## config.mk

```make
export PLATFORM = asap7
export DESIGN_NAME = border_pad
export DESIGN_NICKNAME = d
export VERILOG_FILES = /design/src/rtl/border_pad.sv
export SDC_FILE = /design/constraint.sdc
export NUM_CORES = 1
export LEC_CHECK = 0
export BUFFER_PORTS_ARGS = -buffer_cell BUFx2_ASAP7_75t_R
export CORE_ASPECT_RATIO = 0.6
export CORE_MARGIN = 1
export CORE_UTILIZATION = 30
export CORNER = BC
export CTS_BUF_LIST = BUFx8_ASAP7_75t_R
export DETAILED_ROUTE_END_ITERATION = 7
export HOLD_SLACK_MARGIN = 5.0
export PLACE_DENSITY = 0.52
export SKIP_CTS_REPAIR_TIMING = 1
export SLEW_MARGIN = 20
export SYNTH_ARGS = -nofsm -noshare
export SYNTH_HDL_FRONTEND = slang
export SYNTH_SLANG_ARGS = --single-unit
```

## constraint.sdc

```tcl
# times in ps, capacitances in fF
create_clock -name clk -period 177 [get_ports clk]
set_input_delay 35.4 -clock clk [delete_from_list [all_inputs] [get_ports clk]]
set_output_delay 35.4 -clock clk [all_outputs]
set_load 1 [all_outputs]
```

## src/rtl/border_pad.sv

```systemverilog
// Border padder: surrounds every incoming frame with PAD rows and columns of PAD_VALUE
// so a WINDOW_SIZE x WINDOW_SIZE filter downstream produces a full-size output frame.
module border_pad #(
    parameter int DATA_WIDTH   = 8,
    parameter int WINDOW_SIZE  = 3,
    parameter int FRAME_WIDTH  = 640,
    parameter int FRAME_HEIGHT = 512,
    parameter int PAD_VALUE    = 0
) (
    input  logic                  clk,
    input  logic                  rst,
    input  logic [DATA_WIDTH-1:0] s_axis_tdata,
    input  logic                  s_axis_tvalid,
    input  logic                  s_axis_tlast,
    input  logic                  s_axis_tuser,
    output logic                  s_axis_tready,
    output logic [DATA_WIDTH-1:0] m_axis_tdata,
    output logic                  m_axis_tvalid,
    output logic                  m_axis_tlast,
    output logic                  m_axis_tuser,
    input  logic                  m_axis_tready,
    output logic                  err_pulse
);
    localparam int PAD    = (WINDOW_SIZE - 1) / 2;
    localparam int OUT_W  = FRAME_WIDTH + 2 * PAD;
    localparam int COL_W  = (OUT_W > 1) ? $clog2(OUT_W) : 1;
    localparam int ROW_W  = (FRAME_HEIGHT > 1) ? $clog2(FRAME_HEIGHT) : 1;
    localparam int PROW_W = $clog2(PAD + 1);

    localparam logic [COL_W-1:0]      COL_LAST    = COL_W'(OUT_W - 1);
    localparam logic [COL_W-1:0]      COL_LEFT    = COL_W'(PAD - 1);
    localparam logic [COL_W-1:0]      COL_FIRST_A = COL_W'(PAD);
    localparam logic [COL_W-1:0]      COL_LAST_A  = COL_W'(PAD + FRAME_WIDTH - 1);
    localparam logic [ROW_W-1:0]      ROW_LAST    = ROW_W'(FRAME_HEIGHT - 1);
    localparam logic [PROW_W-1:0]     PROW_LAST   = PROW_W'(PAD - 1);
    localparam logic [DATA_WIDTH-1:0] PAD_PIX     = DATA_WIDTH'(PAD_VALUE);

    typedef enum logic [2:0] {
        S_IDLE, S_TOP, S_LEFT, S_ACTIVE, S_RIGHT, S_BOTTOM
    } state_t;

    state_t                  state_q, state_d;
    logic [COL_W-1:0]        col_q, col_d;
    logic [ROW_W-1:0]        row_q, row_d;
    logic [PROW_W-1:0]       prow_q, prow_d;
    logic                    m_valid_q, m_last_q, m_user_q;
    logic [DATA_WIDTH-1:0]   m_data_q;

    logic                    adv;
    logic                    load;
    logic [DATA_WIDTH-1:0]   load_data;
    logic                    tready_d;
    logic                    err_d;

    assign adv = !m_valid_q || m_axis_tready;

    always_comb begin
        state_d   = state_q;
        col_d     = col_q;
        row_d     = row_q;
        prow_d    = prow_q;
        load      = 1'b0;
        load_data = PAD_PIX;
        tready_d  = 1'b0;
        err_d     = 1'b0;
        case (state_q)
            S_IDLE: begin
                // Stray beats are swallowed; the frame-start beat is left for ACTIVE.
                tready_d = !s_axis_tuser;
                if (s_axis_tvalid && s_axis_tuser) state_d = S_TOP;
            end
            S_TOP, S_BOTTOM: begin
                if (adv) begin
                    load = 1'b1;
                    if (col_q == COL_LAST) begin
                        col_d = '0;
                        if (prow_q == PROW_LAST) begin
                            prow_d  = '0;
                            state_d = (state_q == S_TOP) ? S_LEFT : S_IDLE;
                        end else begin
                            prow_d = prow_q + PROW_W'(1);
                        end
                    end else begin
                        col_d = col_q + COL_W'(1);
                    end
                end
            end
            S_LEFT: begin
                if (adv) begin
                    load  = 1'b1;
                    col_d = col_q + COL_W'(1);
                    if (col_q == COL_LEFT) state_d = S_ACTIVE;
                end
            end
            S_ACTIVE: begin
                tready_d = adv;
                if (adv && s_axis_tvalid) begin
                    load      = 1'b1;
                    load_data = s_axis_tdata;
                    err_d     = (s_axis_tlast != (col_q == COL_LAST_A)) ||
                                (s_axis_tuser && ((col_q != COL_FIRST_A) || (row_q != '0)));
                    col_d     = col_q + COL_W'(1);
                    if (col_q == COL_LAST_A) state_d = S_RIGHT;
                end
            end
            S_RIGHT: begin
                if (adv) begin
                    load = 1'b1;
                    if (col_q == COL_LAST) begin
                        col_d = '0;
                        if (row_q == ROW_LAST) begin
                            row_d   = '0;
                            state_d = S_BOTTOM;
                        end else begin
                            row_d   = row_q + ROW_W'(1);
                            state_d = S_LEFT;
                        end
                    end else begin
                        col_d = col_q + COL_W'(1);
                    end
                end
            end
            default: state_d = S_IDLE;
        endcase
    end

    always_ff @(posedge clk or posedge rst) begin
        if (rst) begin
            state_q   <= S_IDLE;
            col_q     <= '0;
            row_q     <= '0;
            prow_q    <= '0;
            m_valid_q <= 1'b0;
            m_data_q  <= '0;
            m_last_q  <= 1'b0;
            m_user_q  <= 1'b0;
        end else begin
            state_q <= state_d;
            col_q   <= col_d;
            row_q   <= row_d;
            prow_q  <= prow_d;
            if (adv) begin
                m_valid_q <= load;
                m_data_q  <= load_data;
                m_last_q  <= load && (col_q == COL_LAST);
                m_user_q  <= load && (state_q == S_TOP) && (prow_q == '0) && (col_q == '0);
            end
        end
    end

    assign s_axis_tready = tready_d && !rst;
    assign err_pulse     = err_d;
    assign m_axis_tvalid = m_valid_q;
    assign m_axis_tdata  = m_data_q;
    assign m_axis_tlast  = m_last_q;
    assign m_axis_tuser  = m_user_q;

endmodule

```

==> flow_summary.toml, run 1 <==
[outcome]
outcome = "finished, violations left"
violations = "setup timing"

[setup_path]
cp.required_ps = 142
crit_fanout = 4
cp.buffers_inverters = 1
cpPeakStageDelay_ps = 43
crit_cells = 6
reg2reg_depth = 5
start_kind = "flip-flop"
crit_family = "simple AND/OR/NAND/NOR gates"
crit_path_end_kind = "output pin"
cp.arrival_ps = 194
worst-setup-path-type = "flip-flop to output pin"
cp_slowest_cell = "DFFASRHQNx1"
crit_chain = "AND4x2 -> AND3x1 -> AND4x1 -> AOI21x1 -> OA21x2 -> BUFx3"

[grt]
grt_max_degree = 34
track_usage_pct = 5.12
grt_pass1_vias = 1708
grt_pass1_wl_microns = 845
grt-ovfl-total = 0

[place]
gp_congestion = 0.513
port_buffers = 26
place_inst = 315
hpwlAfterDp_microns = 411

[clock_network]
clk_latency_ps = 36
cts_max_path_buffers = 2
cts_htree_levels = 2
cts_tree = "built"
cts_sinks = 33
numCtsBuffers = 5
root_buffer = "BUFx8"
cts.clk_slew.worst_paths_ps = 11

[worst_hold_path]
min_path_cells = 2
hp-class = "input port to flip-flop"

[routing]
wl_per_cell_microns = 1.60
wl_m2_microns = 264
m4_wirelength_microns = 34
drc_errors = 0
dr.pass1.iters = 3
first_iter_violations = 54
final_antenna_net_count = 0
drt-total-wl_microns = 534
vias = 1992
wl_m3_microns = 215
vias_per_cell = 5.98

[sta]
finalMaxSlewViolations = 0
clock.fmax_mhz = 4370
relSlewSlack_pct = 75.4
setup_viol = 21
fin_skew_ps = 1.85
whs_ps = 11.0
fin_crit_ps = 229
fin_ws_ps = -51.9
hold_viol = 0
fin_crit_sh_pct = 129
rsz0062_at_grt = "yes"
max_slew.worst_pin.slew_ps = 78.7

[final_layout]
layout_commonest_cell = "BUFx3"
final_nets = 294
drive_above_1_share_pct = 45.6
stdcell_count = 333
mostFrequentLayoutCells = "BUFx3 (50), DFFASRHQNx1 (33), TIEHIx1 (33), BUFx2 (25), INVx1 (19)"
diodes = 0
syn_to_final_growth_pct = 42.8

[die]
die_height_microns = 9.26
core_region_area_sq_um = 84.5
die_area_sq_um = 131
initial_utilization_pct = 31.2
fp.dieW_microns = 14.1
rows = 26
ioPinCount = 27

[power]
finalPower_w = 0.00101
peakVddDrop_mv = 6.36
p_leak_nw = 22.8
p_per_area_nw_per_um2 = 26900

[synthesis]
syn-instance-count = 167
ys_seq_area_share_pct = 47.4
async_reset_ff_share_pct = 100
ys_types = 31
synth_warnings = 1
ys_ff_latch = 33
ys.flop_type = "DFFASRHQNx1"
syn_avg_cell_area_sq_um = 0.158
syn-cell-area_sq_um = 26.4

[flow_run]
max-cap-violations = 0
[routing by layer]
layer / global-route usage (%) / share of wire, % / up-vias
M7: 0 / 0 / -
M6: 0 / 0 / 0
M5: 1.84 / 3.6 / 0
M4: 1.57 / 6.4 / 24
M3: 7.91 / 40 / 84
M2: 14.1 / 49 / 1109
M1: - / - / 775
[sequential cells by signal, summed over array words and instances, names as in the netlist]
signal and count:
col_q 10, m_axis_tvalid 1, m_axis_tdata 8, row_q 9, m_axis_tuser 1, state_q 3, m_axis_tlast 1
[report_power, final]
group / internal, W / switching, W / total [W]
combinational: 0.000230 / 0.000164 / 0.000394
sequential: 0.000299 / 0.0000392 / 0.000339
clock: 0.000180 / 0.000101 / 0.000281
total: 0.000709 / 0.000304 / 0.00101
[cell usage after synthesis, types with 3 or more instances]
cell type / instances / share of area, %
OR2x2: 4 / 1.3
XOR2x2: 9 / 5.5
OA21x2: 6 / 2.3
INVx1: 19 / 3.2
NOR3x1: 5 / 3.0
AO21x1: 4 / 1.3
AND3x1: 10 / 3.3
NOR2x1: 9 / 3.0
AO22x1: 9 / 4.5
AND4x1: 8 / 3.1
OR4x1: 3 / 1.2
AOI21x1: 3 / 1.3
BUFx3: 3 / 1.0
NAND2x1: 7 / 2.3
XNOR2x2: 7 / 4.3
BUFx2: 4 / 1.1
DFFASRHQNx1: 33 / 47
OR3x1: 6 / 2.0
[cells by family (layout without fill, tap and decap cells)]
logic type,after synthesis,count (layout),synth area share (%)
simple gates,60,60,23.1
flops,33,33,47.4
compound gates,31,31,14.3
buf+inv,26,108,5.25
xor+xnor,16,16,9.73
other cells,1,33,0.166
[stage by stage]
step           utilization (%)  setup TNS (ps)  setup slack [ps]  instance area, sq um
2_1_floorplan                -           -62.4             -15.6                  28.0
3_3_place_gp              41.2           -77.1             -12.7                  34.8
3_5_place_dp              41.2            -101             -14.8                  34.8
4_1_cts                   42.7            -206             -54.5                  36.1
5_1_grt                   44.6            -309             -56.0                  37.7
6_report                  44.6            -213             -51.9                  37.7
[path summary, 6_finish.rpt]
path	from	end	slack, ps
worst min-delay path	s_axis_tdata[0]	m_axis_tdata[0]$_DFFE_PP0P_	11
worst max-delay path	col_q[8]$_DFFE_PP0P_	err_pulse	-52
worst max register to register	state_q[2]$_DFFE_PP0P_	col_q[6]$_DFFE_PP0P_	-13
min in group asynchronous	rst	state_q[2]$_DFFE_PP0P_	31
max in group asynchronous	rst	col_q[0]$_DFFE_PP0P_	125
worst min register to register	m_axis_tuser$_DFFE_PP0P_	m_axis_tuser$_DFFE_PP0P_	48
[final cells by class]
class	instances	area, sq um
timing repair buffer	81	7.07
clock buffer	7	1.22
inverter	19	0.831
tap	52	1.52
fill	433	46.9
clock inverter	1	0.0583
multi-input combinational	107	13.0
tie	33	1.44
sequential	33	12.5
(Power assumes the default switching activity.)
==> run 2, diff against run 1 <==
Settings changed: SKIP_CTS_REPAIR_TIMING 1 to not set.
==> flow_summary.toml, run 2 (synthesis gave the netlist of run 1 again) <==
[outcome]
outcome = "finished, violations left"
violations = "setup timing"

[routing]
first_iter_violations = 42
vias_per_cell = 6.02
dr.pass1.iters = 3
drt-total-wl_microns = 538
vias = 1999
final_antenna_net_count = 0
m4_wirelength_microns = 31
wl_m2_microns = 269
wl_m3_microns = 217
drc_errors = 0
wl_per_cell_microns = 1.62

[final_layout]
stdcell_count = 332
diodes = 0
largest_register_ffs = 10
top_register = "col_q"
layout_commonest_cell = "BUFx3"
drive_above_1_share_pct = 46.4
fillCellCount = 437
final_nets = 293
syn_to_final_growth_pct = 44.3
mostFrequentLayoutCells = "BUFx3 (47), DFFASRHQNx1 (33), TIEHIx1 (33), BUFx2 (24), INVx1 (18)"

[sta]
finalMaxSlewViolations = 0
fin_crit_ps = 229
setup_tns_ps = -227
fin_crit_sh_pct = 129
hold_viol = 0
clock.fmax_mhz = 4370
relSlewSlack_pct = 75.2
max_slew.worst_pin.slew_ps = 79.4
fin_skew_ps = 1.94
fin_ws_ps = -51.9
rsz0062_at_grt = "yes"
setup_viol = 21

[setup_path]
crit_fanout = 4
cpPeakStageDelay_ps = 43
worst-setup-path-type = "flip-flop to output pin"
start_kind = "flip-flop"
r2r_start = "state_q[2]$_DFFE_PP0P_"
cp.required_ps = 142
crit_chain = "AND4x2 -> AND3x1 -> AND4x1 -> AOI21x1 -> OA21x2 -> BUFx3"
cp.arrival_ps = 194
cp-startpoint = "col_q[5]$_DFFE_PP0P_"
crit_path_end_kind = "output pin"
cp_slowest_cell = "DFFASRHQNx1"

[power]
p_per_area_nw_per_um2 = 26300
peakVddDrop_mv = 6.12
p_leak_nw = 23.8

[grt]
grt-ovfl-total = 0
grt_pass1_wl_microns = 868
grt_max_degree = 34
grt_pass1_vias = 1748
track_usage_pct = 5.24

[clock_network]
cts_sinks = 33
cts_max_path_buffers = 2
cts_htree_levels = 2
clk_latency_ps = 36
root_buffer = "BUFx8"
cts_tree = "built"
numCtsBuffers = 5
postCtsHoldBufs = 0
cts.clk_slew.worst_paths_ps = 11

[flow_run]
max-cap-violations = 0

[die]
die_area_sq_um = 131
initial_utilization_pct = 31.2
fp.dieW_microns = 14.1
rows = 26
core_region_area_sq_um = 84.5
die_height_microns = 9.26
ioPinCount = 27

[place]
hpwlAfterDp_microns = 411
gp_congestion = 0.513
place_inst = 315
port_buffers = 26

[worst_hold_path]
hp-class = "input port to flip-flop"
hold_start = "s_axis_tdata[6]"
[run 2: routing by layer]
metal | share of wire (%) | global-route usage [%] | vias up
M6 | 0 | 0 | 0
M5 | 3.5 | 1.84 | 0
M3 | 40 | 8.22 | 82
M1 | - | - | 772
M2 | 50 | 14.3 | 1121
M7 | 0 | 0 | -
M4 | 5.8 | 1.57 | 24
[run 2: power breakdown]
group / switching (W) / internal (W) / leakage (nW)
clock: 0.000102 / 0.000180 / 1.10
sequential: 0.0000376 / 0.000299 / 3.87
combinational: 0.000164 / 0.000219 / 18.8
total: 0.000303 / 0.000698 / 23.8
[run 2: worst paths after layout]
path,to,slack [ps],cells past startpoint
max,err_pulse,-52,6
min,m_axis_tdata[6]$_DFFE_PP0P_,11,2
max reg2reg,col_q[6]$_DFFE_PP0P_,-16,6
min reg2reg,m_axis_tdata[2]$_DFFE_PP0P_,49,2
max in group asynchronous,col_q[8]$_DFFE_PP0P_,125,3
min in group asynchronous,state_q[2]$_DFFE_PP0P_,30,3
[run 2: through the flow]
stage	setup WS [ps]	power, W	hold WS, ps	utilization [%]	cell area, sq um
6_report	-51.9	0.00100	10.8	45.0	38.1
3_3_place_gp	-12.7	0.000693	48.2	41.2	34.8
3_5_place_dp	-14.8	0.000694	48.0	41.2	34.8
5_1_grt	-56.1	0.00103	10.2	45.0	38.1
2_1_floorplan	-15.6	0.000569	37.3	-	28.0
4_1_cts	-53.2	0.000989	10.5	44.5	37.6
[run 2: final cells by class]
class / instances / area (sq um) / area share, %
Multi-Input combinational cell: 107 / 13.2 / 34.6
Sequential cell: 33 / 12.5 / 32.9
Timing Repair Buffer: 80 / 7.29 / 19.2
Tap cell: 52 / 1.52 / 3.98
Tie cell: 33 / 1.44 / 3.79
Clock buffer: 7 / 1.22 / 3.22
Inverter: 19 / 0.846 / 2.22
Clock inverter: 1 / 0.0583 / 0.153
[run 2: what timing repair did]
| item | in CTS | in global routing |
|---|---|---|
| pin swaps | 26 | 16 |
| gates resized for setup | 15 | 6 |
| setup endpoints to repair | 20 | 24 |
| setup buffers | 7 | 3 |
| cloned | 0 | 0 |
[run 2: critical path, delay by kind of cell, from the launching register on]
kind | cells | cell delay, ps
flip-flops | 1 | 43
AO/OA/AOI/OAI | 2 | 24
AND/OR/NAND/NOR | 3 | 77
buffers and inverters | 1 | 12
==> run 3, diff against run 2 <==
Settings changed: PLACE_DENSITY 0.52 to 0.5.
Clock period 177 ps to 215 ps, I/O delays scaled along.
==> flow_summary.toml, run 3 (synthesis gave the netlist of run 1 again) <==
[outcome]
outcome = "finished, violations left"
violations = "setup timing"

[final_layout]
diodes = 0
drive_above_1_share_pct = 35.5
final_nets = 261
mostFrequentLayoutCells = "DFFASRHQNx1 (33), TIEHIx1 (33), BUFx2 (25), BUFx3 (22), INVx1 (19)"
fin_util_pct = 40.1
largest_register_ffs = 10
top_register = "col_q"
stdcell_count = 300
syn_to_final_growth_pct = 28.6
final_cell_area_sq_um = 33.9

[routing]
vias_per_cell = 6.07
drc_errors = 0
first_iter_violations = 56
dr.pass1.iters = 3
drt-total-wl_microns = 514
vias = 1820
wl_per_cell_microns = 1.71
final_antenna_net_count = 0

[sta]
fin_ws_ps = -22.8
fin_skew_ps = 1.74
relSlewSlack_pct = 75.5
fin_crit_sh_pct = 111
setup_viol = 1
max_slew.worst_pin.slew_ps = 78.4
hold_viol = 0
finalMaxSlewViolations = 0
clock.fmax_mhz = 4210
rsz0062_at_grt = "yes"
fin_crit_ps = 238

[clock_network]
cts_htree_levels = 2
cts_max_path_buffers = 2
numCtsBuffers = 5
cts_tree = "built"
postCtsHoldBufs = 0
clk_latency_ps = 36
root_buffer = "BUFx8"
cts.clk_slew.worst_paths_ps = 11
cts_sinks = 33

[setup_path]
crit_fanout = 4
cp_slowest_cell = "DFFASRHQNx1"
crit_path_end_kind = "output pin"
start_kind = "flip-flop"
worstSetupEndpoint = "err_pulse"
r2r_start = "state_q[2]$_DFFE_PP0P_"
cpPeakStageDelay_ps = 43
cp.required_ps = 172
cp-startpoint = "col_q[4]$_DFFE_PP0P_"
crit_chain = "AND4x2 -> AND3x1 -> AND4x1 -> AOI21x1 -> OA21x2 -> BUFx3"
cp.arrival_ps = 195
reg2reg_depth = 5
reg2reg_to = "col_q[6]$_DFFE_PP0P_"
reg2reg_slack_ps = 17
worst-setup-path-type = "flip-flop to output pin"

[flow_run]
max-cap-violations = 0

[place]
place_inst = 290
hpwlAfterDp_microns = 381
gp_congestion = 0.524
port_buffers = 26
dpl-instance-area_sq_um = 32.4
dp_slack_ps = 8.89

[die]
die_area_sq_um = 131
ioPinCount = 27
rows = 26
fp.dieW_microns = 14.1
initial_utilization_pct = 31.2
core_region_area_sq_um = 84.5
die_height_microns = 9.26

[grt]
track_usage_pct = 4.99
grt_max_degree = 34
grt_pass1_wl_microns = 819
grt-ovfl-total = 0
grt_pass1_vias = 1648

[power]
finalPower_w = 0.000754
p_leak_nw = 18.7
p_per_area_nw_per_um2 = 22200
peakVddDrop_mv = 5.27

[worst_hold_path]
hp-class = "input port to flip-flop"
==> run 3: cell count changes in the layout (fill, tap and decap cells not counted), moves of 2 or more <==
cell and change:
NAND2x1 +2, NAND2x2 -2, NAND3x2 -2, BUFx6f -7, NAND3x1 +2, BUFx3 -25
==> run 3: worst min path at each step <==
stage / from / endpoint / slack (ps) / cells after the start
2_1_floorplan: s_axis_tdata[0] / m_axis_tdata[0]$_DFFE_PP0P_ / 45 / 1
3_3_place_gp: m_axis_tdata[1]$_DFFE_PP0P_ / m_axis_tdata[1]$_DFFE_PP0P_ / 48 / 2
3_5_place_dp: m_axis_tdata[0]$_DFFE_PP0P_ / m_axis_tdata[0]$_DFFE_PP0P_ / 48 / 2
5_1_grt: s_axis_tdata[4] / m_axis_tdata[4]$_DFFE_PP0P_ / 18 / 2
4_1_cts: s_axis_tdata[0] / m_axis_tdata[0]$_DFFE_PP0P_ / 18 / 2
6_report: s_axis_tdata[0] / m_axis_tdata[0]$_DFFE_PP0P_ / 19 / 2
==> run 3: layout make-up <==
type,count,area [sq um]
fill,433,50.6
sequential,33,12.5
multi-input combinational,107,12.5
timing repair buffer,48,3.89
tap,52,1.52
tie,33,1.44
clock buffer,7,1.22
inverter,19,0.831
clock inverter,1,0.0583
==> run 3: stage by stage <==
| stage | setup TNS [ps] | hold slack, ps |
|---|---|---|
| global route | -28.3 | 17.7 |
| global placement | 0 | 48.1 |
| floorplan | 0 | 44.9 |
| finish | -22.8 | 18.7 |
| CTS | -27.6 | 18.1 |
| detailed placement | 0 | 48.0 |
==> run 3: critical path, delay by kind of cell (launching register included) <==
| family | cells | cell delay, ps |
|---|---|---|
| AND/OR/NAND/NOR | 3 | 78 |
| flip-flops | 1 | 43 |
| AO/OA/AOI/OAI | 2 | 24 |
| buffers and inverters | 1 | 12 |
==> run 3: what timing repair did <==
item	in CTS	in global routing
pin swaps	3	1
setup buffers	0	2
resized for setup	1	1
hold endpoints to repair	0	0
setup endpoints to repair	1	2
==> run 3: where the power goes <==
part	leakage, nW	switching, W	internal, W	total, W
registers	3.87	0.0000367	0.000247	0.000283
clock network	1.10	0.0000828	0.000148	0.000231
logic	13.8	0.000113	0.000127	0.000241
total	18.7	0.000233	0.000522	0.000754
==> run 3: routing by layer <==
| layer | up-vias | wire length [microns] | GRT usage [%] |
|---|---|---|---|
| M4 | 14 | 38 | 2.12 |
| M7 | - | 0 | 0 |
| M5 | 0 | 10 | 1.26 |
| M1 | 711 | - | - |
| M6 | 0 | 0 | 0 |
| M2 | 1032 | 261 | 13.6 |
| M3 | 63 | 204 | 7.75 |
